<file path="src/rtl/atctlc2axi500_burst_route.sv">
// Response router for the N-to-1 burst arbiter: an in-order FIFO of one-hot grants
// steers each last-terminated response burst back to the requester that owned it.

module atctlc2axi500_burst_route_lane (
  input  logic i_head,
  input  logic i_busy,
  input  logic i_resp_valid,
  input  logic i_ready,
  output logic o_valid,
  output logic o_rdy_term
);
  assign o_valid    = i_busy & i_head & i_resp_valid;
  assign o_rdy_term = i_busy & i_head & i_ready;
endmodule

module atctlc2axi500_burst_route #(
  parameter int N     = 2,
  parameter int DEPTH = 4,
  parameter int PTR_W = 2
) (
  input  logic             clk,
  input  logic             resetn,
  input  logic             push,
  input  logic [N-1:0]     push_grants,
  output logic             push_ready,
  input  logic             resp_valid,
  input  logic             resp_last,
  output logic             resp_ready,
  output logic [N-1:0]     valids,
  input  logic [N-1:0]     readys,
  output logic [PTR_W:0]   count,
  output logic             err
);
  localparam logic [PTR_W:0] L_DEPTH = (PTR_W+1)'(DEPTH);

  logic [DEPTH-1:0][N-1:0] r_mem;
  logic [PTR_W-1:0]        r_wr_ptr;
  logic [PTR_W-1:0]        r_rd_ptr;
  logic [PTR_W:0]          r_count;
  logic                    r_err;

  logic [N-1:0] w_head;
  logic [N-1:0] w_valids;
  logic [N-1:0] w_rdy_terms;
  logic         w_busy;
  logic         w_onehot;
  logic         w_accept;
  logic         w_fire;
  logic         w_pop;

  assign w_busy   = (r_count != '0);
  assign w_head   = r_mem[r_rd_ptr];
  assign w_onehot = (push_grants != '0) && ((push_grants & (push_grants - N'(1))) == '0);

  // push_ready is from the pre-pop count: a full FIFO never refills in the same cycle
  assign push_ready = (r_count < L_DEPTH);
  assign w_accept   = push & push_ready & w_onehot;

  for (genvar g = 0; g < N; g++) begin : g_lane
    atctlc2axi500_burst_route_lane u_lane (
      .i_head       (w_head[g]),
      .i_busy       (w_busy),
      .i_resp_valid (resp_valid),
      .i_ready      (readys[g]),
      .o_valid      (w_valids[g]),
      .o_rdy_term   (w_rdy_terms[g])
    );
  end

  assign valids     = w_valids;
  assign resp_ready = |w_rdy_terms;
  assign w_fire     = resp_valid & resp_ready;
  assign w_pop      = w_fire & resp_last;
  assign count      = r_count;
  assign err        = r_err;

  always_ff @(posedge clk or negedge resetn) begin
    if (!resetn) begin
      r_mem    <= '0;
      r_wr_ptr <= '0;
      r_rd_ptr <= '0;
      r_count  <= '0;
      r_err    <= 1'b0;
    end else begin
      r_err <= push & ~w_onehot;
      if (w_accept) begin
        r_mem[r_wr_ptr] <= push_grants;
        r_wr_ptr        <= r_wr_ptr + 1'b1;
      end
      if (w_pop) r_rd_ptr <= r_rd_ptr + 1'b1;
      case ({w_accept, w_pop})
        2'b10:   r_count <= r_count + 1'b1;
        2'b01:   r_count <= r_count - 1'b1;
        default: r_count <= r_count;
      endcase
    end
  end

`ifndef SYNTHESIS
  a_valids_onehot0: assert property (@(posedge clk) disable iff (!resetn) $onehot0(valids));
  a_count_bound:    assert property (@(posedge clk) disable iff (!resetn) r_count <= L_DEPTH);
  a_no_empty_pop:   assert property (@(posedge clk) disable iff (!resetn) !(w_pop && !w_busy));
`endif

endmodule

</file>
<file path="config.mk">
export PLATFORM = asap7
export DESIGN_NAME = atctlc2axi500_burst_route
export DESIGN_NICKNAME = d
export VERILOG_FILES = /design/src/rtl/atctlc2axi500_burst_route.sv
export SDC_FILE = /design/constraint.sdc
export NUM_CORES = 1
export LEC_CHECK = 0
export BUFFER_PORTS_ARGS = -buffer_cell BUFx2_ASAP7_75t_R
export CAP_MARGIN = 20
export CELL_PAD_IN_SITES_DETAIL_PLACEMENT = 1
export CELL_PAD_IN_SITES_GLOBAL_PLACEMENT = 2
export CORE_MARGIN = 1.5
export CORE_UTILIZATION = 33
export CORNER = BC
export CTS_CLUSTER_SIZE = 24
export DETAILED_ROUTE_END_ITERATION = 12
export HOLD_SLACK_MARGIN = 2.0
export PLACE_DENSITY_LB_ADDON = 0.1
export REMOVE_ABC_BUFFERS = 1
export SYNTH_ARGS = -nofsm -noshare
export SYNTH_HDL_FRONTEND = slang
export SYNTH_SLANG_ARGS = --single-unit
export TNS_END_PERCENT = 30
</file>
<file path="constraint.sdc">
# times in ps, capacitances in fF
create_clock -name clk -period 175 [get_ports clk]
set_input_delay 17.5 -clock clk [delete_from_list [all_inputs] [get_ports clk]]
set_output_delay 17.5 -clock clk [all_outputs]
set_load 5 [all_outputs]
</file>
==> results of run 1 <==
## state kept, by name, summed over array words and instances (netlist names)
register,cells
count,3
r_wr_ptr,2
err,1
r_mem,8
r_rd_ptr,2
## timing repair
item | 4_1_cts | 5_1_grt
setup endpoints to repair | 8 | 8
endpoints found under the hold margin | 18 | 0
resized for setup | 7 | 3
setup buffers | 1 | 1
hold buffers | 5 | 0
gates cloned | 0 | 0
pin swaps | 2 | 2
## worst min-delay path, stage by stage
cell     delay, ps
BUFx2           13
NAND2x1         12
OAI21x1          6
## area by class of cell
cell class | instances | area (um^2)
Fill cell | 284 | 21.2
Multi-Input combinational cell | 61 | 6.62
Sequential cell | 16 | 6.07
Timing Repair Buffer | 33 | 2.74
Tap cell | 46 | 1.34
Tie cell | 16 | 0.700
Inverter | 15 | 0.671
Clock buffer | 3 | 0.219
## power groups by stage
stage | sequential (W) | combinational [W] | clock, W
5_1_grt | 0.000289 | 0.000497 | 0.0000717
2_1_floorplan | 0.000300 | 0.000298 | 0
3_3_place_gp | 0.000287 | 0.000430 | 0
3_5_place_dp | 0.000288 | 0.000433 | 0
4_1_cts | 0.000283 | 0.000465 | 0.0000678
6_report | 0.000283 | 0.000475 | 0.0000642
## through the flow
stage	hold WS, ps	utilization [%]	total power, W	instances
CTS	3.20	45.9	0.000816	189
detailed placement	24.6	43.6	0.000721	180
finish	4.96	46.4	0.000823	190
floorplan	0.597	-	0.000598	108
global route	3.39	46.4	0.000858	190
global placement	24.4	43.6	0.000717	180
## per-layer routing
metal  GRT usage (%)  wire, um  vias up
M7                 0         0        -
M6                 0         0        0
M5              2.40        17        0
M4              1.57        21       14
M3              8.33       138       43
M2              7.98        94      516
M1                 -         -      385
## path summary, 6_finish.rpt
kind                                         start                    to  cells past startpoint
max                        r_rd_ptr[1]$_DFFE_PN0P_            resp_ready                      7
min                                 push_grants[1]  r_mem[1]$_DFFE_PN0P_                      3
max reg2reg                r_rd_ptr[1]$_DFFE_PN0P_  count[1]$_DFFE_PN0P_                      7
min reg2reg                   r_mem[6]$_DFFE_PN0P_  r_mem[6]$_DFFE_PN0P_                      1
max in group asynchronous                   resetn  count[1]$_DFFE_PN0P_                      4
min in group asynchronous                   resetn  r_mem[0]$_DFFE_PN0P_                      3
## cells in the mapped netlist, drive strengths merged
cell,instances,area share [%]
XNOR2,7,8.5
BUF,3,2.2
OA21,3,2.3
OR3,3,1.9
OA22,1,1.1
XOR2,1,1.2
OA211,1,0.86
AO21,6,3.9
AOI21,3,2.6
NAND3,1,1.2
AND2,9,6.3
AO32,2,1.7
DFFASRHQN,16,45
AND3,7,4.5
INV,15,5.0
NOR2,4,2.6
AND4,2,1.5
TIEHI,1,0.32
NAND2,9,5.8
OAI21,2,1.7
## kinds of logic (layout without fill, tap and decap cells)
family | count (synthesis) | after routing | synth area share (%)
buf+inv | 18 | 51 | 7.12
compound gates | 18 | 18 | 14.1
other cells | 1 | 16 | 0.324
simple gates | 35 | 35 | 23.8
flops | 16 | 16 | 44.9
xor+xnor | 8 | 8 | 9.71
==> summary.md, run 1 <==
| Metric | Value |
|---|---|
| Share of cells above drive strength 1 | `41.7%` |
| Final Cycle Share | `121%` |
| Final setup TNS | `-183 ps` |
| Worst slack at placement | `-14.6 ps` |
| Via count | `958` |
| Hold Vio Cnt, Final | `0` |
| Vias in the first global route | `1007` |
| Num rows | `23` |
| Dpl cell area | `17.3 um^2` |
| CTS max path bufs | `2` |
| Cell count after synthesis | `96` |
| Worst-path cell chain | `BUFx3, NAND2x1, OA21x2, AO32x1, NOR2x2, NOR2x1, BUFx3` |
| CP max stage delay | `55 ps` |
| R2R Setup Slk | `-27 ps` |
| Final HPWL DP | `225 um` |
| P per Cell Area | `44800 nW/um^2` |
| Total die area | `88.3 um^2` |
| Crit path top cell by count | `BUFx3` |
| Routed length per instance | `1.43 um` |
| Run status | `finished, violations left` |
| # DRC | `0` |
| Synth cell types | `24` |
| Setup violators final | `8` |
| Static Leak | `10.2 nW` |
| Commonest cells after routing, fill and taps aside | `BUFx2 (21), DFFASRHQNx1 (16), TIEHIx1 (16)` |
| Internal Power | `0.000499 W` |
| Final worst slack | `-37.1 ps` |
| Clock transition at the registers of the reported paths | `20 ps` |
| Sw Share | `39.4%` |
| Clock skew | `3.07 ps` |
| Initial DRC count | `8` |
| Worst hold path type | `input port to flop` |
| Clock share of power | `7.8%` |
| Max_slew headroom | `88.8%` |
| CTS H-tree lvls | `1` |
| Core area | `39.6 um^2` |
| # port buffers | `16` |
| Final ANT Viol Nets | `0` |
| CTS Root Cell | `BUFx2` |
| Die Ht | `9.40 um` |
| Area grow syn2layout | `35.8%` |
| DRT Pass-1 Iters | `3` |
| Arr. time, crit path | `195 ps` |
| Most common library cell in the layout ignoring fill and taps | `BUFx2` |
| RSZ-0062 raised after global routing | `yes` |
| Ports | `17` |
| Max Fclk | `4.71 GHz` |
| Initial core utilization | `34.2%` |
| Max_cap viols | `0` |
| CTS buffer count | `3` |
| Global-route wire length before repair | `453 um` |
| Crit end category | `output pin` |
| Final nets | `155` |
| Warnings from Yosys | `1` |
| CP bufs+invs | `2` |
| Ant. Diodes | `0` |
| Total wire length | `271 um` |
| Fin crit period | `212 ps` |
| Family with the most delay on the worst path | `flip-flops` |
| CP Max Fanout | `4` |
| RePlAce Congestion | `0.467` |
| Total GRT Usage | `4.14%` |
| Via density per instance | `5.04` |
| Worst-Skew Late Latency | `32 ps` |
| Flops & latches, synth | `16` |
| WS Path Type | `flop to output pin` |
| Largest vdd supply drop | `10.6 mV` |
| Sw Pwr | `0.000324 W` |
| Synth Cell Area | `13.5 um^2` |
| Syn Area/Cell | `0.141 um^2` |
| Worst-margin pin slew | `35.8 ps` |
| Slew Limit Fails | `0` |
| CTS tree | `built` |
| Reg power frac | `34.4%` |
| Slowest-stage cell, CP | `DFFASRHQNx1` |
| Failing checks | `setup timing` |
| Total grt overflow | `0` |
| CTS Sinks | `16` |
| Largest net degree at the start of global routing | `10` |
| Combinational share of power | `57.8%` |
| Critical Path Start Type | `flop` |
| CP required | `158 ps` |
| Register area share after synthesis | `44.9%` |
| Die W | `9.40 um` |
| Finished Cell Area | `18.4 um^2` |
Power figures use the tool's default switching activity.
==> run 2, diff against run 1 <==
- CORE_MARGIN: 1.5 -> default
==> run 2 against run 1 <==
Net effect: the flow still finishes with violations (setup timing); global-route usage grew 0.79 points; sequential share of layout area grew 0.43 points; sequential power is essentially flat; clock-buffer cell count is the same; critical path depth is the same; first-iteration DRC count shrank 13%; critical path type unchanged.
==> summary.md, run 2 (synthesis gave the netlist of run 1 again) <==
| Metric | Value |
|---|---|
| Run status | `finished, violations left` |
| Failing checks | `setup timing` |
| Routed length per instance | `1.36 um` |
| P per Cell Area | `44300 nW/um^2` |
| Most common library cell in the layout ignoring fill and taps | `BUFx2` |
| CTS Root Cell | `BUFx2` |
| Vias in the first global route | `960` |
| Crit path top cell by count | `BUFx3` |
| CP required | `158 ps` |
| Initial core utilization | `34.2%` |
| Arr. time, crit path | `196 ps` |
| Final Cycle Share | `122%` |
| CP bufs+invs | `3` |
| RePlAce Congestion | `0.476` |
| Total GRT Usage | `4.93%` |
| Share of cells above drive strength 1 | `40.1%` |
| Crit path from | `r_rd_ptr[1]$_DFFE_PN0P_` |
| M3 Usage GRT | `10.1%` |
| Static Leak | `9.97 nW` |
| Worst-margin pin slew | `42.4 ps` |
| Finished Core Util | `45.8%` |
| Grt M2 use | `9.84%` |
| Final HPWL DP | `204 um` |
| CTS Sinks | `16` |
| R2R Setup Slk | `-23 ps` |
| RR Startpoint | `r_rd_ptr[1]$_DFFE_PN0P_` |
| Clock transition at the registers of the reported paths | `20 ps` |
| Via density per instance | `5.00` |
| # port buffers | `16` |
| RSZ-0062 raised after global routing | `yes` |
| Worst-Skew Late Latency | `32 ps` |
| Die W | `8.40 um` |
| WS Path Type | `flop to output pin` |
| Slowest-stage cell, CP | `DFFASRHQNx1` |
| Crit path depth | `7` |
| Num rows | `23` |
| Clock skew | `2.56 ps` |
| Largest vdd supply drop | `10.4 mV` |
| Commonest cells after routing, fill and taps aside | `BUFx2 (21), DFFASRHQNx1 (16), TIEHIx1 (16)` |
| Crit end category | `output pin` |
| Final nets | `153` |
| Largest net degree at the start of global routing | `13` |
| # DRC | `0` |
| Worst Setup EP | `resp_ready` |
| Initial DRC count | `7` |
| Reg-to-Reg End | `count[1]$_DFFE_PN0P_` |
| Max_slew headroom | `86.7%` |
| Critical Path Start Type | `flop` |
| Total die area | `70.5 um^2` |
| M4 Track Usage GR | `1.98%` |
| Worst hold path type | `input port to flop` |
| Final worst slack | `-38.6 ps` |
| Die Ht | `8.40 um` |
| GRT Max-Usage Layer | `M3` |
| Ant. Diodes | `0` |
| Total wire length | `255 um` |
| Total grt overflow | `0` |
| Area grow syn2layout | `34.1%` |
| Worst-path cell chain | `BUFx3, NAND2x2, AO32x1, BUFx3, NOR2x2, NOR2x1, BUFx3` |
| Via count | `940` |
| CTS tree | `built` |
| DRT Pass-1 Iters | `2` |
| Fin crit period | `214 ps` |
| Core area | `39.6 um^2` |
| Ports | `17` |
| Max reg flops | `8` |
| Min-Delay Startpoint | `push_grants[0]` |
| CTS max path bufs | `2` |
| Hold_ws | `3.43 ps` |
| CP max stage delay | `59 ps` |
| Hold Vio Cnt, Final | `0` |
| R2r worst-path depth | `6` |
| Global-route wire length before repair | `419 um` |
| Max_cap viols | `0` |
| CTS buffer count | `3` |
| Most flops, register | `r_mem` |
| Final ANT Viol Nets | `0` |
| Setup bufs post-CTS | `0` |
| Family with the most delay on the worst path | `flip-flops` |
| CP Max Fanout | `5` |
| Max Fclk | `4.68 GHz` |
| Slew Limit Fails | `0` |
| Setup violators final | `8` |
| CTS H-tree lvls | `1` |
run 2: cell types whose count changed in the layout (fill, tap and decap cells not counted):
cell / previous run / this run
NAND2x2: 2 / 1
NAND2x1: 7 / 8
BUFx3: 13 / 11
run 2: power by group:
group           total, W  switching (W)  internal (W)
registers       0.000283      0.0000588      0.000224
logic           0.000456       0.000215      0.000240
clock network  0.0000650      0.0000415     0.0000234
run 2: through the flow:
stage / worst slack (ps) / instance area (um^2) / total power (W) / TNS [ps] / instances
after floorplan: -18.2 / 13.9 / 0.000598 / -60.2 / 108
after global placement: -11.9 / 17.3 / 0.000717 / -32.4 / 180
after detailed placement: -15.0 / 17.3 / 0.000718 / -48.4 / 180
after CTS: -41.4 / 18.1 / 0.000808 / -185 / 188
after global routing: -46.2 / 18.1 / 0.000835 / -215 / 188
final: -38.6 / 18.1 / 0.000803 / -176 / 188
run 2: worst min path at each step:
stage | endpoint | slack [ps] | cells after the start
final | r_mem[6]$_DFFE_PN0P_ | 3 | 3
after global routing | r_mem[1]$_DFFE_PN0P_ | 4 | 3
after floorplan | count[0]$_DFFE_PN0P_ | 0.6 | 0
after global placement | r_rd_ptr[0]$_DFFE_PN0P_ | 24 | 1
after detailed placement | r_rd_ptr[0]$_DFFE_PN0P_ | 25 | 1
after CTS | r_mem[6]$_DFFE_PN0P_ | 2 | 3
run 2: worst min-delay path, stage by stage:
cell     delay, ps
BUFx2           13
NAND2x1         11
OAI21x1          6
run 2: layer usage:
| layer | up-vias | wire length [um] |
|---|---|---|
| M4 | 14 | 16 |
| M3 | 29 | 124 |
| M7 | - | 0 |
| M5 | 0 | 14 |
| M6 | 0 | 0 |
| M2 | 517 | 99 |
| M1 | 380 | - |
run 2: layout make-up:
type | count | area, um^2
fillers | 271 | 21.4
multi-input cells | 61 | 6.56
well taps | 46 | 1.34
flip-flops and latches | 16 | 6.07
clock buffers | 3 | 0.219
tie cells | 16 | 0.700
inverters | 15 | 0.671
repair buffers | 31 | 2.57
run 2: repair_timing:
| item | in CTS | in global routing |
|---|---|---|
| endpoints found under the setup margin | 8 | 8 |
| hold buffers | 5 | 0 |
| hold endpoints to repair | 17 | 0 |
| gates resized for setup | 7 | 2 |
| pin swaps | 3 | 2 |
==> run 3, diff against run 2 <==
- BUFFER_PORTS_ARGS: -buffer_cell BUFx2_ASAP7_75t_R -> default
- CAP_MARGIN: 20 -> default
- CORE_UTILIZATION: 33 -> 40
- DONT_BUFFER_PORTS: default -> 1
- clock period: 175 -> 205 ps (I/O delays scaled with it)
==> run 3 against run 2 <==
Net effect: the run now ends clean; flip-flop and latch count unchanged; routed wire length down 1.6%; clock power grew 23%; sequential share of layout area rose by 3.5 points; cell count decreased by 12%; die area shrank 13%; critical path depth is 2 lower; core utilization rose by 4.3 points; combinational power fell by 32%; clock-buffer cell count up 1; worst hold slack got worse by 1.0 ps; critical endpoint unchanged.
==> summary.md, run 3 (synthesis gave the netlist of run 1 again) <==
| Metric | Value |
|---|---|
| Run status | `finished clean` |
| Final worst slack | `0.178 ps` |
| Worst-path cell chain | `BUFx3, NAND2x1, AO32x1, NOR2x1, NOR2x1` |
| CTS H-tree lvls | `1` |
| Hold Vio Cnt, Final | `0` |
| Critical Path Start Type | `flop` |
| Most flops, register | `r_mem` |
| CTS Root Cell | `BUFx2` |
| # DRC | `0` |
| Total die area | `61.0 um^2` |
| DRT Pass-1 Iters | `2` |
| Global-route wire length before repair | `412 um` |
| Crit end category | `output pin` |
| Setup violators final | `0` |
| Clock skew | `2.66 ps` |
| Ant. Diodes | `0` |
| M4 Track Usage GR | `2.43%` |
| Vias in the first global route | `924` |
| M3 Usage GRT | `11.8%` |
| Final HPWL DP | `193 um` |
| Total grt overflow | `0` |
| Ports | `17` |
| Worst slack at placement | `13.6 ps` |
| CP max stage delay | `59 ps` |
| P per Cell Area | `38800 nW/um^2` |
| CP required | `185 ps` |
| Sw Pwr | `0.000256 W` |
| Internal Power | `0.000381 W` |
| Max_slew headroom | `83.8%` |
| Initial core utilization | `41.3%` |
| Combinational share of power | `48.8%` |
| Worst-margin pin slew | `51.7 ps` |
| Area grow syn2layout | `21.4%` |
| Final nets | `133` |
| R2R Setup Slk | `9 ps` |
| M3 wire length | `130 um` |
| CTS buffer count | `3` |
| Via density per instance | `5.22` |
| M2 Routed Length | `91 um` |
| Max_cap viols | `0` |
| WL M4 | `16 um` |
| GRT Max-Usage Layer | `M3` |
| Grt M2 use | `11.0%` |
| Die Ht | `7.81 um` |
| Via count | `862` |
| Core area | `32.8 um^2` |
| Final ANT Viol Nets | `0` |
| Reg power frac | `38.6%` |
| Clock share of power | `12.6%` |
| RSZ-0062 raised after global routing | `yes` |
| Fin crit period | `205 ps` |
| Arr. time, crit path | `184 ps` |
| Largest vdd supply drop | `15.6 mV` |
| RePlAce Congestion | `0.480` |
| Max reg flops | `8` |
| Final Cycle Share | `99.9%` |
| Worst-Skew Late Latency | `33 ps` |
| # port buffers | `0` |
| Finished Cell Area | `16.4 um^2` |
| Family with the most delay on the worst path | `flip-flops` |
| Dpl cell area | `15.4 um^2` |
| Slowest-stage cell, CP | `DFFASRHQNx1` |
| Commonest cells after routing, fill and taps aside | `DFFASRHQNx1 (16), TIEHIx1 (16), INVx1 (14)` |
| Static Leak | `8.68 nW` |
| CTS Sinks | `16` |
| Num rows | `21` |
| Total wire length | `251 um` |
| Total GRT Usage | `5.60%` |
| Die W | `7.81 um` |
| Setup bufs post-CTS | `0` |
| CP bufs+invs | `1` |
| Worst hold path type | `input port to asynchronous set/reset pin` |
| CP Max Fanout | `5` |
| Clock transition at the registers of the reported paths | `22 ps` |
| Slew Limit Fails | `0` |
| CTS max path bufs | `2` |
| Final Power | `0.000637 W` |
| WS Path Type | `flop to output pin` |
| Crit path top cell by count | `NOR2x1` |
| Routed length per instance | `1.52 um` |
| CTS tree | `built` |
| Sw Share | `40.2%` |
| Max Fclk | `4.88 GHz` |
| Initial DRC count | `10` |
| Largest net degree at the start of global routing | `17` |
| Share of cells above drive strength 1 | `29.3%` |
==> run 3: cell types whose count changed in the layout (fill, tap and decap cells not counted), sizes merged <==
cell  change
BUF      -19
==> run 3: worst reg2reg max path, delay by kind of cell, from the launching register on <==
kind | cells | stage delay, ps
buffers and inverters | 1 | 23
flip-flops | 1 | 59
AND/OR/NAND/NOR | 1 | 8
XOR/XNOR | 1 | 10
AO/OA/AOI/OAI | 3 | 82
==> run 3: repair_timing <==
action | CTS | global route
hold buffers | 8 | 0
hold endpoints to repair | 24 | 0
gates resized for setup | 0 | 1
pin swaps | 2 | 1
endpoints found under the setup margin | 1 | 2
==> run 3: power groups by stage <==
stage | Sequential, W | Clock (W) | Combinational, W
finish | 0.000246 | 0.0000800 | 0.000311
global route | 0.000250 | 0.0000843 | 0.000325
CTS | 0.000247 | 0.0000811 | 0.000310
detailed placement | 0.000250 | 0 | 0.000301
global placement | 0.000250 | 0 | 0.000299
floorplan | 0.000256 | 0 | 0.000254
==> run 3: metal layers <==
| layer | vias to the layer above | share of wire (%) |
|---|---|---|
| M2 | 477 | 36 |
| M1 | 342 | - |
| M5 | 0 | 4.8 |
| M4 | 13 | 6.4 |
| M6 | 0 | 0 |
| M7 | - | 0 |
| M3 | 30 | 52 |
==> run 3: stage by stage <==
step                      TNS, ps  instances  hold WS (ps)  util (%)
after floorplan                 0        108          3.60         -
after global placement          0        153          3.90      46.9
after detailed placement        0        153          3.88      46.9
after CTS                       0        165          2.67      49.9
after global routing        -6.82        165          2.16      50.1
final                           0        165          2.40      50.1
==> run 3: path summary, 6_finish.rpt <==
path                                          from                      end  cells past startpoint
hold / removal                              resetn  r_rd_ptr[1]$_DFFE_PN0P_                      2
max in group asynchronous                   resetn  r_rd_ptr[0]$_DFFE_PN0P_                      3
min in group clk                    push_grants[1]     r_mem[1]$_DFFE_PN0P_                      3
setup reg to reg           r_rd_ptr[1]$_DFFE_PN0P_     count[1]$_DFFE_PN0P_                      6
hold reg to reg               r_mem[6]$_DFFE_PN0P_     r_mem[6]$_DFFE_PN0P_                      1
setup / recovery           r_rd_ptr[1]$_DFFE_PN0P_               resp_ready                      5
==> run 3: layout make-up <==
| class | count | area (um^2) |
|---|---|---|
| tie cells | 16 | 0.700 |
| inverters | 15 | 0.671 |
| multi-input cells | 61 | 6.50 |
| fillers | 235 | 16.4 |
| well taps | 42 | 1.22 |
| clock buffers | 4 | 0.394 |
| flip-flops and latches | 16 | 6.07 |
| repair buffers | 11 | 0.846 |
